===== config.mk =====
export PLATFORM = ihp-sg13g2
export DESIGN_NAME = mem_access_unit
export DESIGN_NICKNAME = d
export VERILOG_FILES = /design/src/rtl/mem_access_unit_pkg.sv /design/src/rtl/mem_access_unit_load_formatter.sv /design/src/rtl/mem_access_unit.sv
export SDC_FILE = /design/constraint.sdc
export NUM_CORES = 1
export LEC_CHECK = 0
export BUFFER_PORTS_ARGS = -buffer_cell sg13g2_buf_2
export CORE_UTILIZATION = 26
export DETAILED_ROUTE_END_ITERATION = 10
export PLACE_DENSITY = 0.55
export SETUP_SLACK_MARGIN = 0.02
export SLEW_MARGIN = 15
export SYNTH_ARGS = -nofsm -noshare
export SYNTH_HDL_FRONTEND = slang
export SYNTH_SLANG_ARGS = --single-unit

===== constraint.sdc =====
create_clock -name clk -period 1.7 [get_ports clk]
set_clock_uncertainty 0.05 [all_clocks]
set_input_delay 0 -clock clk [delete_from_list [all_inputs] [get_ports clk]]
set_output_delay 0 -clock clk [all_outputs]
set_load 0.03 [all_outputs]

===== src/rtl/mem_access_unit_pkg.sv =====
`default_nettype none
// ============================================================================
//  Module      : mem_access_unit_pkg
//  Description : Shared constants for the load/store unit: one-hot state
//                encoding and store byte-lane request codes.
//  Revision    : 1.0 - initial release
// ============================================================================
package mem_access_unit_pkg;

    // One-hot FSM state encoding
    localparam logic [2:0] c_IDLE       = 3'b001;
    localparam logic [2:0] c_LOAD_WAIT  = 3'b010;
    localparam logic [2:0] c_STORE_WAIT = 3'b100;

    // Store lane requests: [1] = even/high byte, [0] = odd/low byte
    localparam logic [1:0] c_LANE_HI   = 2'b10;
    localparam logic [1:0] c_LANE_LO   = 2'b01;
    localparam logic [1:0] c_LANE_WORD = 2'b11;

endpackage : mem_access_unit_pkg
`default_nettype wire


===== src/rtl/mem_access_unit_load_formatter.sv =====
`default_nettype none
// ============================================================================
//  Module      : load_formatter
//  Description : Combinational load-data formatter. Selects the addressed
//                byte of a big-endian word (even = [15:8], odd = [7:0]) and
//                zero- or sign-extends it; word accesses pass straight through.
//  Revision    : 1.0 - initial release
// ============================================================================
module load_formatter (
    input  wire logic [15:0] i_readdat,
    input  wire logic        i_byte,
    input  wire logic        i_signed,
    input  wire logic        i_addr0,
    output logic      [15:0] o_data
);

    logic [7:0] w_byte_sel;
    logic [7:0] w_ext;

    // Pick the addressed lane and build the upper-byte extension
    always_comb begin
        w_byte_sel = i_addr0 ? i_readdat[7:0] : i_readdat[15:8];
        w_ext      = i_signed ? {8{w_byte_sel[7]}} : 8'h00;
        o_data     = i_byte ? {w_ext, w_byte_sel} : i_readdat;
    end

endmodule : load_formatter
`default_nettype wire


===== src/rtl/mem_access_unit.sv =====
`default_nettype none
// ============================================================================
//  Module      : mem_access_unit
//  Description : Load/store unit. Accepts one command at a time, drives the
//                memory controller store port (path 2) or load port (path 3),
//                waits for done with a timeout, and returns formatted load
//                data with a one-cycle completion pulse.
//  Revision    : 1.0 - initial release
// ============================================================================
module mem_access_unit
    import mem_access_unit_pkg::*;
#(
    parameter int TIMEOUT_CYCLES = 64,
    parameter int TMO_W          = 7
) (
    input  wire logic        clk,
    input  wire logic        reset_n,
    input  wire logic        op_valid,
    output logic             op_ready,
    input  wire logic        op_store,
    input  wire logic        op_byte,
    input  wire logic        op_signed,
    input  wire logic [15:0] op_addr,
    input  wire logic [15:0] op_wdata,
    output logic             res_valid,
    output logic      [15:0] res_data,
    output logic             res_err,
    output logic      [15:0] st_addr,
    output logic      [15:0] st_wdata,
    output logic       [1:0] st_request,
    input  wire logic        st_done,
    output logic      [15:0] ld_addr,
    output logic             ld_request,
    input  wire logic        ld_done,
    input  wire logic [15:0] ld_readdat
);

    // The last count value before the timeout edge; the timeout fires on the
    // TIMEOUT_CYCLES-th edge spent in a wait state.
    localparam logic [TMO_W-1:0] c_TMO_LAST = TMO_W'(TIMEOUT_CYCLES - 1);

    logic [2:0]       r_state;
    logic [TMO_W-1:0] r_cnt;
    logic             r_byte;
    logic             r_signed;
    logic             r_addr0;
    logic             r_res_valid;
    logic [15:0]      r_res_data;
    logic             r_res_err;
    logic [15:0]      r_st_addr;
    logic [15:0]      r_st_wdata;
    logic [1:0]       r_st_request;
    logic [15:0]      r_ld_addr;
    logic             r_ld_request;
    logic [15:0]      w_fmt_data;

    load_formatter u_load_formatter (
        .i_readdat (ld_readdat),
        .i_byte    (r_byte),
        .i_signed  (r_signed),
        .i_addr0   (r_addr0),
        .o_data    (w_fmt_data)
    );

    // Command FSM: accept, issue request, wait for done or timeout, respond.
    // Requests drop on the same edge that samples done so none is re-issued.
    always_ff @(posedge clk or negedge reset_n) begin
        if (!reset_n) begin
            r_state      <= c_IDLE;
            r_cnt        <= '0;
            r_byte       <= 1'b0;
            r_signed     <= 1'b0;
            r_addr0      <= 1'b0;
            r_res_valid  <= 1'b0;
            r_res_data   <= 16'h0000;
            r_res_err    <= 1'b0;
            r_st_addr    <= 16'h0000;
            r_st_wdata   <= 16'h0000;
            r_st_request <= 2'b00;
            r_ld_addr    <= 16'h0000;
            r_ld_request <= 1'b0;
        end else begin
            r_res_valid <= 1'b0;
            r_res_err   <= 1'b0;
            case (r_state)
                c_IDLE: begin
                    if (op_valid) begin
                        if (!op_byte && op_addr[0]) begin
                            // Misaligned word: reject without touching memory
                            r_res_valid <= 1'b1;
                            r_res_err   <= 1'b1;
                            r_res_data  <= 16'h0000;
                        end else begin
                            r_cnt    <= '0;
                            r_byte   <= op_byte;
                            r_signed <= op_signed;
                            r_addr0  <= op_addr[0];
                            if (op_store) begin
                                r_st_addr    <= op_addr;
                                r_st_wdata   <= op_byte ? {8'h00, op_wdata[7:0]} : op_wdata;
                                r_st_request <= !op_byte   ? c_LANE_WORD :
                                                op_addr[0] ? c_LANE_LO : c_LANE_HI;
                                r_state      <= c_STORE_WAIT;
                            end else begin
                                r_ld_addr    <= op_addr;
                                r_ld_request <= 1'b1;
                                r_state      <= c_LOAD_WAIT;
                            end
                        end
                    end
                end
                c_LOAD_WAIT: begin
                    if (ld_done) begin
                        r_ld_request <= 1'b0;
                        r_res_valid  <= 1'b1;
                        r_res_data   <= w_fmt_data;
                        r_state      <= c_IDLE;
                    end else if (r_cnt == c_TMO_LAST) begin
                        r_ld_request <= 1'b0;
                        r_res_valid  <= 1'b1;
                        r_res_err    <= 1'b1;
                        r_res_data   <= 16'h0000;
                        r_state      <= c_IDLE;
                    end else begin
                        r_cnt <= r_cnt + TMO_W'(1);
                    end
                end
                c_STORE_WAIT: begin
                    if (st_done) begin
                        r_st_request <= 2'b00;
                        r_res_valid  <= 1'b1;
                        r_res_data   <= 16'h0000;
                        r_state      <= c_IDLE;
                    end else if (r_cnt == c_TMO_LAST) begin
                        r_st_request <= 2'b00;
                        r_res_valid  <= 1'b1;
                        r_res_err    <= 1'b1;
                        r_res_data   <= 16'h0000;
                        r_state      <= c_IDLE;
                    end else begin
                        r_cnt <= r_cnt + TMO_W'(1);
                    end
                end
                default: begin
                    r_state      <= c_IDLE;
                    r_st_request <= 2'b00;
                    r_ld_request <= 1'b0;
                end
            endcase
        end
    end

    assign op_ready   = (r_state == c_IDLE);
    assign res_valid  = r_res_valid;
    assign res_data   = r_res_data;
    assign res_err    = r_res_err;
    assign st_addr    = r_st_addr;
    assign st_wdata   = r_st_wdata;
    assign st_request = r_st_request;
    assign ld_addr    = r_ld_addr;
    assign ld_request = r_ld_request;

endmodule : mem_access_unit
`default_nettype wire


==> impl_metrics.py, run 1 <==
metrics = {
    "timing": {
        "worst_pin_slew_ns": 0.362,
        "fin_crit_ns": 1.50,
        "period_share": 0.885,
        "setup-tns-final_ns": 0,
        "hold_viol_final": 0,
        "rsz0062_at_grt": "no",
        "finalSetupViolations": 0,
        "maxSlewViolCount": 0,
        "fmax_mhz": 665,
        "drv_fanout": 1,
        "max_slew_margin": 0.856,
    },
    "final_layout": {
        "fill_cells": 1514,
        "utilization": 0.391,
        "syn_to_final_growth_pct": 44.9,
        "fin_nets": 596,
        "diodes": 0,
        "drive_above_1_share": 0.268,
        "fin_area_um2": 9650,
    },
    "detailed_routing": {
        "wl_metal3_um": 6450,
        "wl_metal2_um": 8680,
        "wl_per_cell_um": 28.2,
        "antenna_left": 0,
        "viasPerCell": 5.64,
        "drcViolationCount": 0,
        "routed-wl-metal4_um": 438,
        "vias": 3113,
        "drtPass1Iterations": 4,
        "drtIter0Drc": 179,
        "wl_um": 15600,
    },
    "power": {
        "p_switching_w": 0.00250,
        "swShare": 0.283,
        "leakage_nw": 1020,
        "p_seq_frac": 0.467,
        "p_int_w": 0.00634,
        "ir_drop_uv": 8870,
        "p_per_area_nw_per_um2": 917,
        "comb_power_share": 0.299,
        "clockPowerShare": 0.235,
    },
    "outcome": {
        "violations": "fanout limit",
        "outcome": "complete, but fails checks",
    },
    "hold_path": {
        "worstHoldPathType": "primary input to flip-flop",
    },
    "synthesis": {
        "synth_seq_cells": 82,
        "syn_nets": 376,
        "yosysSeqAreaShare": 0.603,
        "yosysWarningCount": 1,
        "netlist-cell-type-count": 31,
        "ys.flop_type": "dfrbpq_1",
        "synth.top_cell.area_share": 0.603,
        "avgSynthCellArea_um2": 20.8,
        "syn_inst": 320,
        "yosysMostFrequentCell": "dfrbpq_1",
        "netlist_area_um2": 6660,
        "yosysTopAreaCell": "dfrbpq_1",
        "synth_common_cells": "dfrbpq_1 (82), mux2_1 (42), nand2_1 (40), a21oi_1 (28), a21o_1 (17)",
        "ys_top_cells_by_area": "dfrbpq_1 (60%), mux2_1 (11%), nand2_1 (4.4%), a21oi_1 (3.8%), a21o_1 (3.2%)",
    },
    "global_route": {
        "grt_pass1_vias": 3234,
        "grt_max_degree": 17,
        "grtUsageTotal": 0.0549,
        "antenna_found_initial": 0,
        "grt_pass1_wl_um": 23500,
        "grt_overflow": 0,
    },
    "placement": {
        "gp_congestion": 0.541,
        "hpwl_um": 11800,
        "placed_area_um2": 7830,
        "io_buffers": 125,
    },
    "cts": {
        "cts_resized": 0,
        "worstSkewPairLatency_ns": 0.30,
        "cts_sinks": 82,
        "numCtsBuffers": 17,
        "clk_pin_slew_worst_paths_ns": 0.03,
        "cts-htree-levels": 4,
        "root_buffer": "buf_8",
        "cts.path.max_buffers": 2,
        "tritoncts": "done",
    },
    "setup_path": {
        "crit_start": "r_state[1]",
        "crit_end": "res_data[1]",
        "critPathKind": "flip-flop to flip-flop",
        "start_kind": "flip-flop",
        "end_kind": "flip-flop",
        "r2r-start": "r_state[1]",
        "cp.required_ns": 1.83,
        "worstReg2RegEnd": "res_data[1]",
        "worstRegToRegCells": 5,
        "rrSetupSlack_ns": 0.20,
        "worstPathArrival_ns": 1.63,
        "path_max_fanout": 8,
    },
    "die": {
        "floorplan.tapcells": 0,
        "die_y_um": 195,
        "die-area_um2": 38000,
        "die_w_um": 195,
        "rows": 41,
        "core_um2": 24700,
        "top_level_ports": 126,
        "start_util": 0.270,
    },
    "job": {
        "max-cap-violations": 0,
    },
}
## cells in the final DEF (no fill, tap or decap), drive strengths merged, types with 2 or more instances in the layout
cell,netlist,final
a221oi,6,6
nand2,40,40
nor4,2,2
dlygate4sd3,0,61
or2,2,2
nor2b,2,2
nand3b,5,5
a22oi,3,3
inv,14,28
nand4,5,5
and2,5,5
nor2,4,4
nand2b,12,12
a21o,17,17
or3,2,2
mux2,42,42
buf,17,174
nand3,10,10
o21ai,13,13
dfrbpq,82,82
and3,3,3
a21oi,28,28
nor3,2,2
and4,2,2
## worst min path at each step
| stage | slack [ns] | start | end | cells past startpoint |
|---|---|---|---|---|
| global placement | 0.12 | op_wdata[14] | st_wdata[14] | 3 |
| floorplan | 0.05 | reset_n | ld_addr[0] | 0 |
| global route | 0.19 | op_addr[5] | ld_addr[5] | 3 |
| CTS | 0.18 | op_wdata[5] | st_wdata[5] | 3 |
| finish | 0.21 | op_wdata[15] | st_wdata[15] | 4 |
| detailed placement | 0.13 | op_wdata[11] | st_wdata[11] | 3 |
## metrics by stage
| step | hold WS (ns) | std cells | power, W | worst slack [ns] |
|---|---|---|---|---|
| 3_5_place_dp | 0.129 | 460 | 0.00673 | 0.207 |
| 4_1_cts | 0.180 | 552 | 0.00893 | 0.202 |
| 2_1_floorplan | 0.0470 | 320 | 0.00576 | 0.384 |
| 5_1_grt | 0.188 | 552 | 0.00923 | 0.0426 |
| 6_report | 0.205 | 552 | 0.00884 | 0.196 |
| 3_3_place_gp | 0.123 | 460 | 0.00668 | 0.276 |
## cells by family (layout without fill, tap and decap cells)
| kind of cell | count (synthesis) | after routing | share of synthesized area |
|---|---|---|---|
| buffers and inverters | 31 | 263 | 0.0422 |
| muxes | 42 | 42 | 0.114 |
| xor gates and xnor gates | 1 | 1 | 0.00218 |
| and+or+nand+nor | 97 | 97 | 0.131 |
| DFF | 82 | 82 | 0.603 |
| AOI/OAI and AO/OA | 67 | 67 | 0.106 |
## per-layer routing
layer | vias up | GRT usage | share of wire
Metal4 | 0 | 0.000231 | 0.028
Metal3 | 62 | 0.0819 | 0.41
Metal1 | 1643 | - | -
Metal5 | - | 0 | 0
Metal2 | 1408 | 0.144 | 0.56
## power by group through the flow
stage               combinational [W]  clock (W)  sequential (W)
floorplan                    0.000973          0         0.00478
global placement              0.00254          0         0.00415
detailed placement            0.00256          0         0.00416
CTS                           0.00267    0.00212         0.00414
global route                  0.00284    0.00220         0.00420
finish                        0.00264    0.00208         0.00413
## worst max-delay path, cell delays in order, from the launching register on
cell and delay [ns]:
dfrbpq_1 0.25, xor2_1 0.19, and2_1 0.18, a221oi_1 0.34, buf_1 0.23, a21o_1 0.14
## layout make-up
class | count | area [um^2] | share of cell area
inverters | 14 | 81.6 | 0.00846
clock buffers | 17 | 749 | 0.0777
multi-input cells | 207 | 2360 | 0.244
repair buffers | 218 | 2360 | 0.245
flip-flops and latches | 82 | 4020 | 0.416
clock inverters | 14 | 76.2 | 0.00790
## registers in the layout, indices dropped and copies added (netlist names)
register and cells:
ld_addr 16, res_data 16, st_addr 16, st_wdata 16, r_cnt 7, r_state 3
st_request 2, ld_request 1, r_addr0 1, r_byte 1, r_signed 1, res_err 1
res_valid 1
## what timing repair did
item | in CTS | in global routing
setup buffers | 0 | 0
hold buffers | 61 | 0
hold endpoints to repair | 77 | 0
No activity file was read; power rests on OpenSTA's default activity.
==> run 2, diff against run 1 <==
- clock period: 1.7 -> 1.9 ns (I/O delays scaled with it)
==> impl_metrics.py, run 2 (synthesis results as in run 1) <==
metrics = {
    "outcome": {
        "outcome": "complete, but fails checks",
        "violations": "fanout limit",
    },
    "cts": {
        "numCtsBuffers": 17,
        "cts.path.max_buffers": 2,
        "tritoncts": "done",
        "post_cts.repair.setup_buffers": 0,
        "cts-htree-levels": 4,
        "worstSkewPairLatency_ns": 0.30,
        "clk_pin_slew_worst_paths_ns": 0.03,
        "root_buffer": "buf_8",
        "cts_sinks": 82,
    },
    "setup_path": {
        "cp.required_ns": 2.03,
        "r2r-start": "r_state[2]",
        "end_kind": "flip-flop",
        "crit_start": "r_state[2]",
        "path_max_fanout": 7,
        "worstPathArrival_ns": 1.71,
        "cp_slowest_stage_delay_ns": 0.41,
        "cp_cell_sequence": "or3_2, inv_4, nand3_1, dlygate4sd3_1, o21ai_1, dlygate4sd3_1",
        "crit_top_cell": "dlygate4sd3_1",
        "cp_slowest_cell": "dlygate4sd3_1",
        "rrSetupSlack_ns": 0.32,
        "critPathKind": "flip-flop to flip-flop",
        "start_kind": "flip-flop",
        "worstRegToRegCells": 6,
    },
    "final_layout": {
        "syn_to_final_growth_pct": 46.4,
        "register_area_um2": 4020,
        "drive_above_1_share": 0.267,
        "final_cells": 558,
        "fill_cells": 1511,
        "diodes": 0,
        "multiInputGateArea_um2": 2360,
        "final_cell_mix": "buf_2 (127), dfrbpq_1 (82), dlygate4sd3_1 (67), mux2_1 (42), nand2_1 (40)",
        "layout_commonest_cell": "buf_2",
        "fin_nets": 602,
    },
    "placement": {
        "dpl.cell_count": 460,
        "io_buffers": 125,
        "gp_congestion": 0.545,
        "hpwl_um": 12000,
    },
    "timing": {
        "max_slew_margin": 0.864,
        "drv_fanout": 1,
        "hold_slack_ns": 0.209,
        "fmax_mhz": 631,
        "worst_pin_slew_ns": 0.342,
        "setup-tns-final_ns": 0,
        "fin_crit_ns": 1.58,
        "period_share": 0.834,
        "rsz0062_at_grt": "no",
        "finalSetupViolations": 0,
        "maxSlewViolCount": 0,
        "hold_viol_final": 0,
    },
    "power": {
        "leakage_nw": 1010,
        "comb_power_share": 0.300,
        "p_int_w": 0.00570,
        "clockPowerShare": 0.234,
        "p_per_area_nw_per_um2": 817,
        "p_switching_w": 0.00226,
        "swShare": 0.283,
        "ir_drop_uv": 10100,
        "p_seq_frac": 0.467,
    },
    "detailed_routing": {
        "drcViolationCount": 0,
        "drtPass1Iterations": 4,
        "drtIter0Drc": 174,
        "routed-wl-metal4_um": 428,
        "wl_metal3_um": 6530,
        "viasPerCell": 5.70,
        "vias": 3179,
        "wl_metal2_um": 9180,
        "antenna_left": 0,
        "wl_per_cell_um": 28.9,
        "wl_um": 16100,
    },
    "global_route": {
        "grtUsageTotal": 0.0577,
        "grt_pass1_vias": 3389,
        "grt_pass1_wl_um": 24500,
        "antenna_found_initial": 0,
        "grt_overflow": 0,
        "grt_max_degree": 17,
    },
    "die": {
        "core_um2": 24700,
        "start_util": 0.270,
        "die_y_um": 195,
        "top_level_ports": 126,
        "floorplan.tapcells": 0,
        "die-area_um2": 38000,
        "rows": 41,
        "die_w_um": 195,
    },
    "hold_path": {
        "min_from": "op_wdata[1]",
        "worstHoldPathType": "primary input to flip-flop",
        "whs_path_depth": 3,
    },
    "job": {
        "max-cap-violations": 0,
    },
}
-- run 2: cell types whose count changed in the layout (fill, tap and decap cells not counted), sizes merged --
| cell | before | now |
|---|---|---|
| dlygate4sd3 | 61 | 67 |
-- run 2: power groups by stage --
stage / clock network [W] / logic, W / registers (W)
after global placement: 0 / 0.00226 / 0.00372
after global routing: 0.00197 / 0.00256 / 0.00379
after detailed placement: 0 / 0.00228 / 0.00374
final: 0.00186 / 0.00239 / 0.00371
after CTS: 0.00190 / 0.00241 / 0.00372
after floorplan: 0 / 0.000871 / 0.00428
-- run 2: routing by layer --
metal | global-route usage | part of all wire
Metal2 | 0.155 | 0.57
Metal3 | 0.0829 | 0.40
Metal4 | 0.00173 | 0.027
Metal5 | 0 | 0
-- run 2: what timing repair did --
action	CTS	global route
hold buffers	67	0
endpoints found under the hold margin	77	0
resized for setup	0	0
endpoints found under the setup margin	0	0
-- run 2: worst paths after layout --
path | end
setup / recovery | r_byte
hold / removal | st_wdata[1]
setup reg to reg | r_byte
hold reg to reg | st_wdata[15]
max in group asynchronous | st_wdata[1]
min in group asynchronous | st_addr[15]
-- run 2: critical path, delay by kind of cell (launching register included) --
kind                   cells  cell delay [ns]
and+or+nand+nor            2             0.32
AOI/OAI and AO/OA          1             0.04
buffers and inverters      3             0.83
DFF                        1             0.23
-- run 2: area by class of cell --
type / count / area share
Timing Repair Buffer: 224 / 0.253
Multi-Input combinational cell: 207 / 0.242
Clock inverter: 14 / 0.00782
Inverter: 14 / 0.00838
Clock buffer: 17 / 0.0769
Sequential cell: 82 / 0.412
-- run 2: metrics by stage --
step	power, W	util	instance area [um^2]	worst slack (ns)
6_report	0.00796	0.395	9750	0.316
3_3_place_gp	0.00598	0.317	7830	0.461
4_1_cts	0.00803	0.395	9750	0.329
2_1_floorplan	0.00515	-	6660	0.584
5_1_grt	0.00832	0.395	9750	0.210
3_5_place_dp	0.00602	0.317	7830	0.373
==> run 3, diff against run 2 <==
- PLACE_DENSITY: 0.55 -> 0.57
- clock period: 1.9 -> 1.3 ns (I/O delays scaled with it)
==> impl_metrics.py, run 3 (synthesis results as in run 1) <==
metrics = {
    "die": {
        "rows": 41,
        "floorplan.tapcells": 0,
        "start_util": 0.270,
        "die_y_um": 195,
        "die_w_um": 195,
        "top_level_ports": 126,
        "core_um2": 24700,
        "die-area_um2": 38000,
    },
    "timing": {
        "finalSetupViolations": 0,
        "rsz0062_at_grt": "yes",
        "maxSlewViolCount": 0,
        "fmax_mhz": 823,
        "fin_crit_ns": 1.21,
        "hold_slack_ns": 0.210,
        "max_slew_margin": 0.865,
        "period_share": 0.934,
        "worst_pin_slew_ns": 0.338,
        "hold_viol_final": 0,
        "setup-tns-final_ns": 0,
        "drv_fanout": 1,
    },
    "detailed_routing": {
        "routed-wl-metal4_um": 441,
        "drtIter0Drc": 155,
        "wl_metal3_um": 6570,
        "drcViolationCount": 0,
        "wl_per_cell_um": 27.7,
        "wl_um": 15600,
        "vias": 3155,
        "drtPass1Iterations": 4,
        "viasPerCell": 5.59,
        "wl_metal2_um": 8600,
        "antenna_left": 0,
    },
    "setup_path": {
        "path_max_fanout": 7,
        "cp.required_ns": 1.41,
        "critPathKind": "flip-flop to flip-flop",
        "worstPathArrival_ns": 1.33,
        "start_kind": "flip-flop",
        "end_kind": "flip-flop",
    },
    "final_layout": {
        "drive_above_1_share": 0.291,
        "final_cells": 564,
        "fin_nets": 608,
        "layout_commonest_cell": "buf_2",
        "fill_cells": 1511,
        "syn_to_final_growth_pct": 46.8,
        "fin_area_um2": 9770,
        "diodes": 0,
        "final_cell_mix": "buf_2 (133), dfrbpq_1 (82), dlygate4sd3_1 (55), mux2_1 (42), nand2_1 (40)",
    },
    "cts": {
        "cts-htree-levels": 4,
        "root_buffer": "buf_8",
        "numCtsBuffers": 17,
        "clk_pin_slew_worst_paths_ns": 0.03,
        "cts.path.max_buffers": 2,
        "worstSkewPairLatency_ns": 0.30,
        "cts_sinks": 82,
        "tritoncts": "done",
    },
    "placement": {
        "io_buffers": 125,
        "gp_congestion": 0.530,
        "hpwl_um": 11900,
        "dpl.cell_count": 471,
        "placed_area_um2": 7980,
    },
    "power": {
        "ir_drop_uv": 13400,
        "p_per_area_nw_per_um2": 1190,
        "clockPowerShare": 0.233,
        "leakage_nw": 1010,
        "p_seq_frac": 0.459,
        "p_switching_w": 0.00331,
        "comb_power_share": 0.307,
        "swShare": 0.284,
        "p_int_w": 0.00836,
    },
    "global_route": {
        "grtUsageTotal": 0.0555,
        "grt_pass1_wl_um": 24000,
        "grt_overflow": 0,
        "grt_pass1_vias": 3435,
        "grt_max_degree": 17,
        "antenna_found_initial": 0,
    },
    "outcome": {
        "outcome": "complete, but fails checks",
        "violations": "fanout limit",
    },
    "hold_path": {
        "worstHoldPathType": "primary input to flip-flop",
    },
    "job": {
        "max-cap-violations": 0,
    },
}
[run 3: changes by cell type in the layout (fill, tap and decap cells not counted), sizes merged]
cell         delta
dlygate4sd3    -12
buf            +18
[run 3: stage by stage]
step / setup slack [ns] / util / total power [W]
floorplan: 0.0186 / - / 0.00755
finish: 0.0853 / 0.396 / 0.0117
global placement: 0.0828 / 0.323 / 0.00884
detailed placement: 0.0383 / 0.323 / 0.00890
global route: 0.00963 / 0.396 / 0.0122
CTS: 0.0415 / 0.393 / 0.0118
[run 3: path summary, 6_finish.rpt]
check	depth (start not counted)	startpoint	slack, ns	end
max	6	r_state[0]	0.09	st_request[1]
min	3	op_wdata[1]	0.21	st_wdata[1]
min reg2reg	2	st_wdata[10]	0.24	st_wdata[10]
min in group asynchronous	2	reset_n	0.29	r_cnt[1]
max reg2reg	6	r_state[0]	0.09	st_request[1]
max in group asynchronous	4	reset_n	0.46	st_addr[13]
[run 3: timing repair]
item | 4_1_cts | 5_1_grt
endpoints found under the hold margin | 78 | 0
setup endpoints to repair | 0 | 50
setup buffers | 0 | 7
hold buffers | 55 | 0
resized for setup | 0 | 8
[run 3: cell type report]
class | count | area, um^2 | share of cell area
clock inverter | 14 | 76.2 | 0.00780
clock buffer | 17 | 749 | 0.0767
multi-input combinational | 207 | 2360 | 0.242
timing repair buffer | 230 | 2480 | 0.254
inverter | 14 | 88.9 | 0.00910
sequential | 82 | 4020 | 0.411
[run 3: critical path, cell delays in order, from the launching register on]
cell	delay (ns)
dfrbpq_1	0.20
buf_1	0.12
inv_1	0.12
nor4_1	0.23
a221oi_1	0.17
buf_1	0.11
o21ai_1	0.08
[run 3: per-layer routing]
| layer | global-route usage | up-vias | part of all wire |
|---|---|---|---|
| Metal1 | - | 1670 | - |
| Metal2 | 0.142 | 1427 | 0.55 |
| Metal3 | 0.0845 | 58 | 0.42 |
| Metal4 | 0.00254 | 0 | 0.028 |
| Metal5 | 0 | - | 0 |
[run 3: power by group through the flow]
stage / sequential [W] / combinational [W] / clock [W]
floorplan: 0.00626 / 0.00129 / 0
global placement: 0.00538 / 0.00346 / 0
detailed placement: 0.00540 / 0.00350 / 0
CTS: 0.00538 / 0.00361 / 0.00278
global route: 0.00546 / 0.00387 / 0.00290
finish: 0.00536 / 0.00359 / 0.00272
